File: src/rtl/universal_shift_unit.sv
// Parametrised shift register with load, logical/arithmetic shifts and rotates,
// executing an N-bit shift one bit per cycle behind a start/busy/done handshake.
module universal_shift_unit #(
    parameter int WIDTH = 8,
    parameter int AMT_W = 4
) (
    input  logic             clock,
    input  logic             reset,
    input  logic             enable,
    input  logic             start,
    input  logic [2:0]       op,
    input  logic [AMT_W-1:0] amount,
    input  logic [WIDTH-1:0] par_in,
    input  logic             ser_in_left,
    input  logic             ser_in_right,
    output logic [WIDTH-1:0] data_out,
    output logic             ser_out_left,
    output logic             ser_out_right,
    output logic             busy,
    output logic             done
);

    typedef enum logic [2:0] {
        OP_NOP  = 3'b000,
        OP_LOAD = 3'b001,
        OP_SHR  = 3'b010,
        OP_SHL  = 3'b011,
        OP_ASR  = 3'b100,
        OP_ROR  = 3'b101,
        OP_ROL  = 3'b110,
        OP_RSVD = 3'b111
    } op_e;

    typedef enum logic {
        IDLE  = 1'b0,
        SHIFT = 1'b1
    } state_e;

    state_e           state_q, state_d;
    op_e              op_q, op_d;
    logic [WIDTH-1:0] data_q, data_d;
    logic [AMT_W-1:0] count_q, count_d;
    logic             busy_q, busy_d;
    logic             done_q, done_d;

    // Fill bits are taken live on every shift edge so chained units see each other's current output.
    function automatic logic [WIDTH-1:0] shift_step(
        input logic [WIDTH-1:0] d,
        input op_e              o,
        input logic             fill_left,
        input logic             fill_right
    );
        logic [WIDTH-1:0] r;
        r = d;
        case (o)
            OP_SHR:  r = {fill_left, d[WIDTH-1:1]};
            OP_SHL:  r = {d[WIDTH-2:0], fill_right};
            OP_ASR:  r = {d[WIDTH-1], d[WIDTH-1:1]};
            OP_ROR:  r = {d[0], d[WIDTH-1:1]};
            OP_ROL:  r = {d[WIDTH-2:0], d[WIDTH-1]};
            default: r = d;
        endcase
        return r;
    endfunction

    always_ff @(posedge clock) begin
        if (reset) begin
            state_q <= IDLE;
            op_q    <= OP_NOP;
            data_q  <= '0;
            count_q <= '0;
            busy_q  <= 1'b0;
            done_q  <= 1'b0;
        end else begin
            state_q <= state_d;
            op_q    <= op_d;
            data_q  <= data_d;
            count_q <= count_d;
            busy_q  <= busy_d;
            done_q  <= done_d;
        end
    end

    // done is a pulse: it falls on every edge that does not explicitly raise it, even while frozen.
    always_comb begin
        state_d = state_q;
        op_d    = op_q;
        data_d  = data_q;
        count_d = count_q;
        busy_d  = busy_q;
        done_d  = 1'b0;

        if (enable) begin
            case (state_q)
                IDLE: begin
                    if (start) begin
                        case (op_e'(op))
                            OP_LOAD: begin
                                data_d = par_in;
                                done_d = 1'b1;
                            end
                            OP_SHR, OP_SHL, OP_ASR, OP_ROR, OP_ROL: begin
                                if (amount == '0) begin
                                    done_d = 1'b1;
                                end else begin
                                    op_d    = op_e'(op);
                                    count_d = amount;
                                    state_d = SHIFT;
                                    busy_d  = 1'b1;
                                end
                            end
                            default: done_d = 1'b1;
                        endcase
                    end
                end
                SHIFT: begin
                    data_d  = shift_step(data_q, op_q, ser_in_left, ser_in_right);
                    count_d = count_q - AMT_W'(1);
                    if (count_q == AMT_W'(1)) begin
                        state_d = IDLE;
                        busy_d  = 1'b0;
                        done_d  = 1'b1;
                    end
                end
                default: state_d = IDLE;
            endcase
        end
    end

    assign data_out      = data_q;
    assign ser_out_left  = data_q[WIDTH-1];
    assign ser_out_right = data_q[0];
    assign busy          = busy_q;
    assign done          = done_q;

endmodule

File: config.mk
export PLATFORM = ihp-sg13g2
export DESIGN_NAME = universal_shift_unit
export DESIGN_NICKNAME = d
export VERILOG_FILES = /design/src/rtl/universal_shift_unit.sv
export SDC_FILE = /design/constraint.sdc
export NUM_CORES = 1
export LEC_CHECK = 0
export BUFFER_PORTS_ARGS = -buffer_cell sg13g2_buf_2
export CORE_ASPECT_RATIO = 1.1
export CORE_MARGIN = 20
export CORE_UTILIZATION = 25
export DETAILED_ROUTE_END_ITERATION = 10
export PLACE_DENSITY = 0.43
export SYNTH_ARGS = -nofsm -noshare
export SYNTH_HDL_FRONTEND = slang
export SYNTH_SLANG_ARGS = --single-unit
File: constraint.sdc
create_clock -name clock -period 1.11 [get_ports clock]
set_input_delay 0.111 -clock clock [delete_from_list [all_inputs] [get_ports clock]]
set_output_delay 0.111 -clock clock [all_outputs]
set_load 0.01 [all_outputs]
==> flow_metrics.py, run 1 <==
metrics = {
    "global_routing": {
        "track_usage": 0.0403,
        "grt_pass1_vias": 1447,
        "antenna_found_initial": 0,
        "grt_max_degree": 9,
        "overflow": 0,
        "grt_pass1_wl_um": 8750,
    },
    "synthesis": {
        "synthTopCellsByArea": "dfrbpq_1 35%, mux2_1 6.5%, o21ai_1 6.5%, nand4_1 5.2%, a21o_1 4.5%",
        "synth-seq-area-share": 0.349,
        "ys_ff_latch": 18,
        "synth.avg_cell_area_um2": 14.9,
        "netlist_instances": 170,
        "netlist.area_leader.share": 0.349,
        "synth_ff_type": "dfrbpq_1",
        "synth_common_cells": "18 x dfrbpq_1, 18 x o21ai_1, 15 x nor2_1",
        "synth.distinct_cells": 33,
        "yosys.area.top_type": "dfrbpq_1",
        "syn_area_mm2": 0.00253,
        "ys_warn_count": 1,
    },
    "finish": {
        "stdcell_area_mm2": 0.00304,
        "antenna_cells": 0,
        "syn_to_final_growth_pct": 20.5,
        "nNetsFinal": 258,
        "final_cells": 237,
        "layout-drive-gt1-share": 0.219,
    },
    "routing": {
        "avgViaCountPerCell": 5.51,
        "dr.pass1.iters": 2,
        "drt_iter0_drc": 59,
        "dr_total_vias": 1305,
        "drc": 0,
        "antenna_left": 0,
        "routedWlPerCell_um": 23.8,
        "routed_wl_um": 5640,
    },
    "sta": {
        "finalSetupViolations": 0,
        "fmax_mhz": 984,
        "drv_fanout": 0,
        "fin_crit_sh": 0.916,
        "slew_violations": 0,
        "rsz0062_at_grt": "no",
        "layout_min_cycle_time_ns": 1.02,
        "timing.setup.tns_ns": 0,
        "hold_viol_final": 0,
        "fin_skew_ns": 0.00272,
        "worst_slew_pin_slew_ns": 0.245,
        "relSlewSlack": 0.902,
    },
    "power": {
        "power.density_mw_per_mm2": 489,
        "ir_worst_vdd_mv": 2.95,
        "p_leak_nw": 424,
    },
    "setup_path": {
        "cp-end-kind": "flip-flop",
        "crit_path_start_kind": "flip-flop",
        "path_class": "flip-flop to flip-flop",
        "cp_data_arrival_time_ns": 1.07,
        "crit_fanout": 6,
        "cp.required_ns": 1.17,
    },
    "cts": {
        "clk_latency_ns": 0.19,
        "numClockSinks": 18,
        "cts_tree": "done",
        "postCtsResizedCells": 0,
        "numCtsBuffers": 5,
        "root_buffer": "buf_4",
        "cts.clk_slew.worst_paths_ns": 0.04,
        "cts_max_path_buffers": 2,
        "htree_levels": 2,
    },
    "floorplanning": {
        "dieWidth_um": 136,
        "die-area_mm2": 0.0198,
        "start_util": 0.259,
        "core-area_mm2": 0.00975,
        "die_y_um": 145,
        "io-pin-count": 33,
        "rows": 27,
        "nWellTaps": 0,
    },
    "placed_design": {
        "portBuffers": 32,
        "post-dp-hpwl_um": 4590,
        "dpl_cell_area_mm2": 0.00294,
        "placed_cells": 228,
        "gp_congestion": 0.501,
    },
    "job": {
        "maxCapViolations": 0,
    },
    "status": {
        "status": "completed",
    },
    "worst_hold_path": {
        "hold_path_class": "input pin to flip-flop",
    },
}
## cell type report
| type | instances | area [um^2] |
|---|---|---|
| fillers | 694 | 6700 |
| multi-input cells | 132 | 1390 |
| flip-flops and latches | 18 | 882 |
| repair buffers | 56 | 524 |
| tie cells | 18 | 131 |
| clock buffers | 5 | 72.6 |
| inverters | 6 | 34.5 |
| clock inverters | 2 | 10.9 |
## metal layers
metal | vias up | GRT usage | wire, um
Metal2 | 567 | 0.0935 | 3040
Metal5 | - | 0 | 0
Metal1 | 736 | - | -
Metal3 | 2 | 0.0698 | 2570
Metal4 | 0 | 0 | 23
## stage by stage
stage	power (W)	utilization	hold slack [ns]	setup slack (ns)
4_1_cts	0.00151	0.311	0.0987	0.0644
6_report	0.00149	0.312	0.109	0.0933
3_3_place_gp	0.00117	0.302	0.302	0.0829
2_1_floorplan	0.00110	-	0.217	0.145
3_5_place_dp	0.00117	0.302	0.301	0.0769
5_1_grt	0.00155	0.312	0.0990	0.0108
## where the power goes
| group | switching, W | internal, W | total [W] |
|---|---|---|---|
| Combinational | 0.000113 | 0.000108 | 0.000221 |
| Sequential | 0.0000201 | 0.000914 | 0.000934 |
| Clock | 0.000161 | 0.000171 | 0.000333 |
## state kept, by name (all words and copies together) (netlist names)
name and count:
done 1, op_q 3, state_q 1, count_q 4, data_out 8, busy 1
## critical path: stages, from the launching register on
cell	delay, ns
dfrbpq_1	0.23
xor2_1	0.14
and2_1	0.21
mux2_1	0.20
o21ai_1	0.10
## path summary, 6_finish.rpt
path                                  start     endpoint  slack, ns  cells past startpoint
worst max register to register      op_q[2]  data_out[5]       0.09                      4
worst max-delay path                op_q[2]  data_out[5]       0.09                      4
worst min-delay path                  op[2]      op_q[2]       0.11                      3
worst min register to register  data_out[2]  data_out[2]       0.31                      2
## logic make-up (layout without fill, tap and decap cells)
| kind of cell | after synthesis | count (layout) | share of synthesized area |
|---|---|---|---|
| XOR/XNOR | 2 | 2 | 0.0115 |
| buffers and inverters | 19 | 69 | 0.0977 |
| flip-flops | 18 | 18 | 0.349 |
| other | 1 | 18 | 0.00287 |
| multiplexers | 11 | 11 | 0.0805 |
| AND/OR/NAND/NOR | 76 | 76 | 0.284 |
| AO/OA/AOI/OAI | 43 | 43 | 0.175 |
## layout by cell type, fill, tap and decap left out, drive strengths merged
master	netlist	layout
a21o	9	9
a21oi	10	10
a221oi	2	2
a22oi	4	4
and2	4	4
and3	2	2
buf	13	61
dfrbpq	18	18
inv	6	8
mux2	11	11
nand2	14	14
nand2b	6	6
nand3	4	4
nand3b	3	3
nand4	12	12
nor2	16	16
nor2b	6	6
nor3	2	2
nor4	4	4
o21ai	18	18
or2	1	1
or3	1	1
or4	1	1
tiehi	1	18
xor2	2	2
## what timing repair did
action / 4_1_cts / 5_1_grt
hold buffers: 0 / 0
setup buffers: 0 / 2
endpoints found under the setup margin: 0 / 3
(Power assumes the default switching activity.)
==> inputs of run 2 (changes only) <==
ABC_AREA = 1   (was default)
MAX_ROUTING_LAYER = Metal4   (was default)
SLEW_MARGIN = 10   (was default)
==> run 2 against run 1 <==
Combinational power grew 3%; clock power is essentially flat; register-to-register slack gained 0.02 ns; clock skew shrank 0.00091 ns; synthesized area shrank 6.2%; first-iteration DRC count shrank 41%; design area shrank 8.1%; maximum frequency grew 1.9%; clock-buffer cell count is the same.
==> flow_metrics.py, run 2 <==
metrics = {
    "finish": {
        "nNetsFinal": 265,
        "largest_reg_flops": 8,
        "fillCellCount": 665,
        "final_cell_mix": "34 x buf_2, 32 x nand2_1, 25 x a21oi_1",
        "syn_to_final_growth_pct": 18.1,
        "layout-drive-gt1-share": 0.213,
        "antenna_cells": 0,
        "final_common_cell": "buf_2",
    },
    "floorplanning": {
        "start_util": 0.260,
        "core-area_mm2": 0.00910,
        "rows": 26,
        "io-pin-count": 33,
        "die_y_um": 142,
        "die-area_mm2": 0.0189,
        "dieWidth_um": 133,
        "nWellTaps": 0,
    },
    "synthesis": {
        "ys_warn_count": 1,
        "netlist_instances": 188,
        "synth_most_common_cell": "nand2_1",
        "yosys.area.top_type": "dfrbpq_1",
        "netlist.area_leader.share": 0.372,
        "synth_ff_type": "dfrbpq_1",
        "synth_common_cells": "32 x nand2_1, 25 x a21oi_1, 19 x nand3_1",
        "synthTopCellsByArea": "dfrbpq_1 37%, nand2_1 9.8%, a21oi_1 9.6%, nand3_1 7.3%, nor2b_1 6.9%",
        "synth.avg_cell_area_um2": 12.6,
        "ys_ff_latch": 18,
        "synth-seq-area-share": 0.372,
        "synth.distinct_cells": 24,
        "syn_area_mm2": 0.00237,
    },
    "cts": {
        "numClockSinks": 18,
        "hold_buffers": 0,
        "clk_latency_ns": 0.19,
        "htree_levels": 2,
        "numCtsBuffers": 5,
        "cts_tree": "done",
        "cts.clk_slew.worst_paths_ns": 0.04,
        "postCtsResizedCells": 0,
        "cts_max_path_buffers": 2,
        "root_buffer": "buf_4",
        "cts_setup_buffers": 0,
    },
    "global_routing": {
        "track_usage": 0.0559,
        "grt_pass1_wl_um": 8300,
        "overflow": 0,
        "grt_pass1_vias": 1387,
        "grt_max_degree": 9,
        "antenna_found_initial": 0,
    },
    "routing": {
        "avgViaCountPerCell": 5.07,
        "dr.pass1.iters": 4,
        "routed_wl_um": 5000,
        "routedWlPerCell_um": 20.5,
        "dr_total_vias": 1237,
        "antenna_left": 0,
        "drc": 0,
        "drt_iter0_drc": 35,
    },
    "sta": {
        "fmax_mhz": 1000,
        "drv_fanout": 0,
        "rsz0062_at_grt": "no",
        "fin_crit_sh": 0.899,
        "fin_skew_ns": 0.00181,
        "layout_min_cycle_time_ns": 0.998,
        "hold_viol_final": 0,
        "relSlewSlack": 0.893,
        "timing.setup.tns_ns": 0,
        "slew_violations": 0,
        "worst_slew_pin_slew_ns": 0.267,
        "worst_slack_ns": 0.112,
        "finalSetupViolations": 0,
    },
    "setup_path": {
        "critPathMaxStageDelay_ns": 0.26,
        "crit_family": "simple AND/OR/NAND/NOR gates",
        "worst-path-buf-inv": 2,
        "cp_data_arrival_time_ns": 1.06,
        "cp-end-kind": "flip-flop",
        "crit_path_start_kind": "flip-flop",
        "critical_path.cell_chain": "nand2_2 > nand2_2 > inv_2 > a21oi_2 > o21ai_1 > buf_2 > nand2_1 > nand2_1 > a21oi_1",
        "path_class": "flip-flop to flip-flop",
        "r2r_cells": 9,
        "cp.required_ns": 1.17,
        "crit_cells": 9,
        "worst_path_max_delay_cell": "dfrbpq_1",
        "crit_fanout": 8,
    },
    "worst_hold_path": {
        "hold_path_class": "input pin to flip-flop",
        "min_path_cells": 2,
    },
    "power": {
        "power_frac_seq": 0.629,
        "ir_worst_vdd_mv": 2.85,
        "p_leak_nw": 396,
        "switchingPower_w": 0.000310,
        "swShare": 0.206,
        "p_int_w": 0.00120,
        "power.density_mw_per_mm2": 539,
        "p_clk_frac": 0.219,
        "p_comb_frac": 0.151,
    },
    "placed_design": {
        "post-place-ws_ns": 0.120,
        "gp_congestion": 0.591,
        "post-dp-hpwl_um": 4120,
        "portBuffers": 32,
    },
    "job": {
        "maxCapViolations": 0,
    },
    "status": {
        "status": "completed",
    },
}
[run 2: changes by cell type after synthesis, moves of 11 or more]
cell / before / now
nand4_1: 12 / 0
nand2_1: 14 / 32
a21oi_1: 10 / 25
nand3_1: 4 / 19
nor2b_1: 6 / 18
inv_1: 5 / 16
[run 2: layer usage]
metal / global-route usage / up-vias / part of all wire / routed length [um]
Metal1: - / 711 / - / -
Metal2: 0.102 / 518 / 0.56 / 2800
Metal3: 0.0631 / 8 / 0.43 / 2170
Metal4: 0 / 0 / 0.0046 / 23
Metal5: - / - / 0 / 0
[run 2: final cells by class]
class	instances	area [um^2]	share of cell area
multi-input cells	138	1200	0.429
tie cells	18	131	0.0467
inverters	21	134	0.0480
clock buffers	5	72.6	0.0259
flip-flops and latches	18	882	0.315
clock inverters	2	10.9	0.00389
repair buffers	42	367	0.131
[run 2: stage by stage]
stage	hold slack [ns]	power, W	area, um^2	util	cells
2_1_floorplan	0.164	0.00112	2490	-	205
3_3_place_gp	0.302	0.00119	2710	0.298	237
3_5_place_dp	0.287	0.00119	2710	0.298	237
4_1_cts	0.0865	0.00153	2800	0.307	244
5_1_grt	0.0962	0.00159	2800	0.307	244
6_report	0.0929	0.00151	2800	0.307	244
[run 2: path summary, 6_finish.rpt]
check / startpoint / slack (ns) / endpoint
min: reset / 0.09 / data_out[0]
max reg2reg: state_q / 0.11 / data_out[4]
max: state_q / 0.11 / data_out[4]
min reg2reg: data_out[0] / 0.34 / data_out[0]
[run 2: worst reg2reg max path, delay by kind of cell (launching register included)]
family	cells	stage delay [ns]
AOI/OAI and AO/OA	3	0.17
buffers and inverters	2	0.18
and+or+nand+nor	4	0.27
DFF	1	0.26
[run 2: power groups by stage]
stage	Sequential [W]	Combinational (W)	Clock, W
2_1_floorplan	0.000957	0.000164	0
3_3_place_gp	0.000961	0.000234	0
3_5_place_dp	0.000961	0.000230	0
4_1_cts	0.000950	0.000231	0.000350
5_1_grt	0.000952	0.000264	0.000377
6_report	0.000949	0.000228	0.000331
[run 2: logic make-up (layout without fill, tap and decap cells)]
kind of cell | Yosys count | count (layout) | share of synthesized area
AOI/OAI and AO/OA | 37 | 37 | 0.146
other | 1 | 18 | 0.00306
buffers and inverters | 31 | 70 | 0.118
and+or+nand+nor | 99 | 99 | 0.348
DFF | 18 | 18 | 0.372
xor gates and xnor gates | 2 | 2 | 0.0123
==> inputs of run 3 (changes only) <==
clock period = 1.2 ns   (was 1.11 ns; I/O delays follow)
==> run 3 against run 2 <==
Flip-flop and latch count unchanged; register-to-register slack worse by 0.02 ns; clock-buffer cell count unchanged; total power down 6.3%; hold slack better by 0.020 ns; worst setup slack worse by 0.021 ns; first-iteration DRC count up 23%; clock skew up 0.0054 ns; core utilization up 0.58 points; sequential power down 7.8%; final cell count up 2.5%; wire length up 4.6%; highest routed layer unchanged.
==> flow_metrics.py, run 3 (synthesized netlist as in run 2, its figures left out) <==
metrics = {
    "sta": {
        "rsz0062_at_grt": "no",
        "fmax_mhz": 902,
        "fin_crit_sh": 0.924,
        "drv_fanout": 0,
        "fin_skew_ns": 0.00722,
        "hold_viol_final": 0,
        "worst_slew_pin_slew_ns": 0.234,
        "relSlewSlack": 0.907,
        "slew_violations": 0,
        "layout_min_cycle_time_ns": 1.11,
        "finalSetupViolations": 0,
    },
    "global_routing": {
        "grtUsagemetal3": 0.0635,
        "antenna_found_initial": 0,
        "grt.metal2_usage": 0.102,
        "track_usage": 0.0561,
        "grt_max_degree": 9,
        "use_metal4": 0,
        "overflow": 0,
        "grt.busiest_layer": "Metal2",
        "grt_pass1_vias": 1398,
        "grt_pass1_wl_um": 8320,
    },
    "power": {
        "p_total_w": 0.00141,
        "p_leak_nw": 395,
        "p_int_w": 0.00111,
        "p_comb_frac": 0.157,
        "power.density_mw_per_mm2": 496,
        "swShare": 0.212,
        "switchingPower_w": 0.000300,
        "p_clk_frac": 0.224,
        "ir_worst_vdd_mv": 3.24,
        "power_frac_seq": 0.619,
    },
    "floorplanning": {
        "start_util": 0.260,
        "die_y_um": 142,
        "die-area_mm2": 0.0189,
        "io-pin-count": 33,
        "rows": 26,
        "core-area_mm2": 0.00910,
        "dieWidth_um": 133,
        "nWellTaps": 0,
    },
    "cts": {
        "cts.clk_slew.worst_paths_ns": 0.05,
        "cts_tree": "done",
        "numClockSinks": 18,
        "numCtsBuffers": 5,
        "cts_max_path_buffers": 2,
        "root_buffer": "buf_4",
        "htree_levels": 2,
        "clk_latency_ns": 0.19,
        "hold_buffers": 0,
    },
    "finish": {
        "final_cells": 250,
        "largest_reg_flops": 8,
        "layout-drive-gt1-share": 0.216,
        "fillCellCount": 664,
        "multiInputGateArea_mm2": 0.00120,
        "regArea_um2": 882,
        "final_cell_mix": "35 x buf_2, 32 x nand2_1, 25 x a21oi_1",
        "antenna_cells": 0,
        "syn_to_final_growth_pct": 20.3,
        "nNetsFinal": 271,
        "final_common_cell": "buf_2",
    },
    "setup_path": {
        "cp.required_ns": 1.27,
        "cp-startpoint": "state_q",
        "cp-end-kind": "flip-flop",
        "path_class": "flip-flop to flip-flop",
        "cp_data_arrival_time_ns": 1.18,
        "r2r-start": "state_q",
        "crit_path_start_kind": "flip-flop",
        "crit_fanout": 8,
    },
    "routing": {
        "dr_total_vias": 1273,
        "dr.pass1.iters": 4,
        "drt_iter0_drc": 43,
        "antenna_left": 0,
        "routed_wl_um": 5230,
        "drc": 0,
        "routedWlPerCell_um": 20.9,
        "avgViaCountPerCell": 5.09,
    },
    "placed_design": {
        "post-dp-hpwl_um": 4210,
        "gp_congestion": 0.591,
        "portBuffers": 32,
        "placed_cells": 242,
    },
    "worst_hold_path": {
        "min_from": "reset",
        "hold_path_class": "input pin to flip-flop",
    },
    "job": {
        "maxCapViolations": 0,
    },
    "status": {
        "status": "completed",
    },
}
-- run 3: worst paths after layout --
path / end / slack [ns] / cells past startpoint
setup / recovery: busy / 0.09 / 7
setup reg to reg: busy / 0.09 / 7
hold reg to reg: data_out[0] / 0.33 / 2
hold / removal: state_q / 0.11 / 2
-- run 3: worst max-delay path: stages (launching register included) --
cell	delay (ns)
dfrbpq_1	0.21
buf_1	0.13
buf_1	0.19
buf_2	0.17
and2_1	0.13
nand2b_1	0.08
nand2_1	0.05
nand2_1	0.03
-- run 3: timing repair --
action,4_1_cts,5_1_grt
setup buffers,1,0
pin swaps,0,1
setup endpoints to repair,2,8
resized for setup,0,2
endpoints found under the hold margin,0,0
-- run 3: final cells by class --
cell class / count / area share
Multi-Input combinational cell: 138 / 0.421
Tie cell: 18 / 0.0458
Inverter: 21 / 0.0471
Clock inverter: 2 / 0.00382
Timing Repair Buffer: 48 / 0.147
Clock buffer: 5 / 0.0255
Sequential cell: 18 / 0.309
-- run 3: routing by layer --
metal,wire [um],vias to the layer above
Metal3,2280,4
Metal1,-,723
Metal4,8,0
Metal5,0,-
Metal2,2940,546
-- run 3: stage by stage --
step	area (um^2)	util	hold WS (ns)	TNS, ns	worst slack, ns
2_1_floorplan	2490	-	0.173	0	0.319
3_3_place_gp	2750	0.302	0.312	0	0.0473
3_5_place_dp	2750	0.302	0.310	-0.00179	-0.00179
4_1_cts	2850	0.313	0.103	0	0.0138
5_1_grt	2850	0.313	0.105	0	0.00673
6_report	2850	0.313	0.113	0	0.0912
-- run 3: power groups by stage --
stage / clock network [W] / registers (W) / logic, W
6_report: 0.000316 / 0.000875 / 0.000223
4_1_cts: 0.000334 / 0.000875 / 0.000224
3_5_place_dp: 0 / 0.000885 / 0.000222
2_1_floorplan: 0 / 0.000885 / 0.000151
5_1_grt: 0.000354 / 0.000877 / 0.000253
3_3_place_gp: 0 / 0.000885 / 0.000224
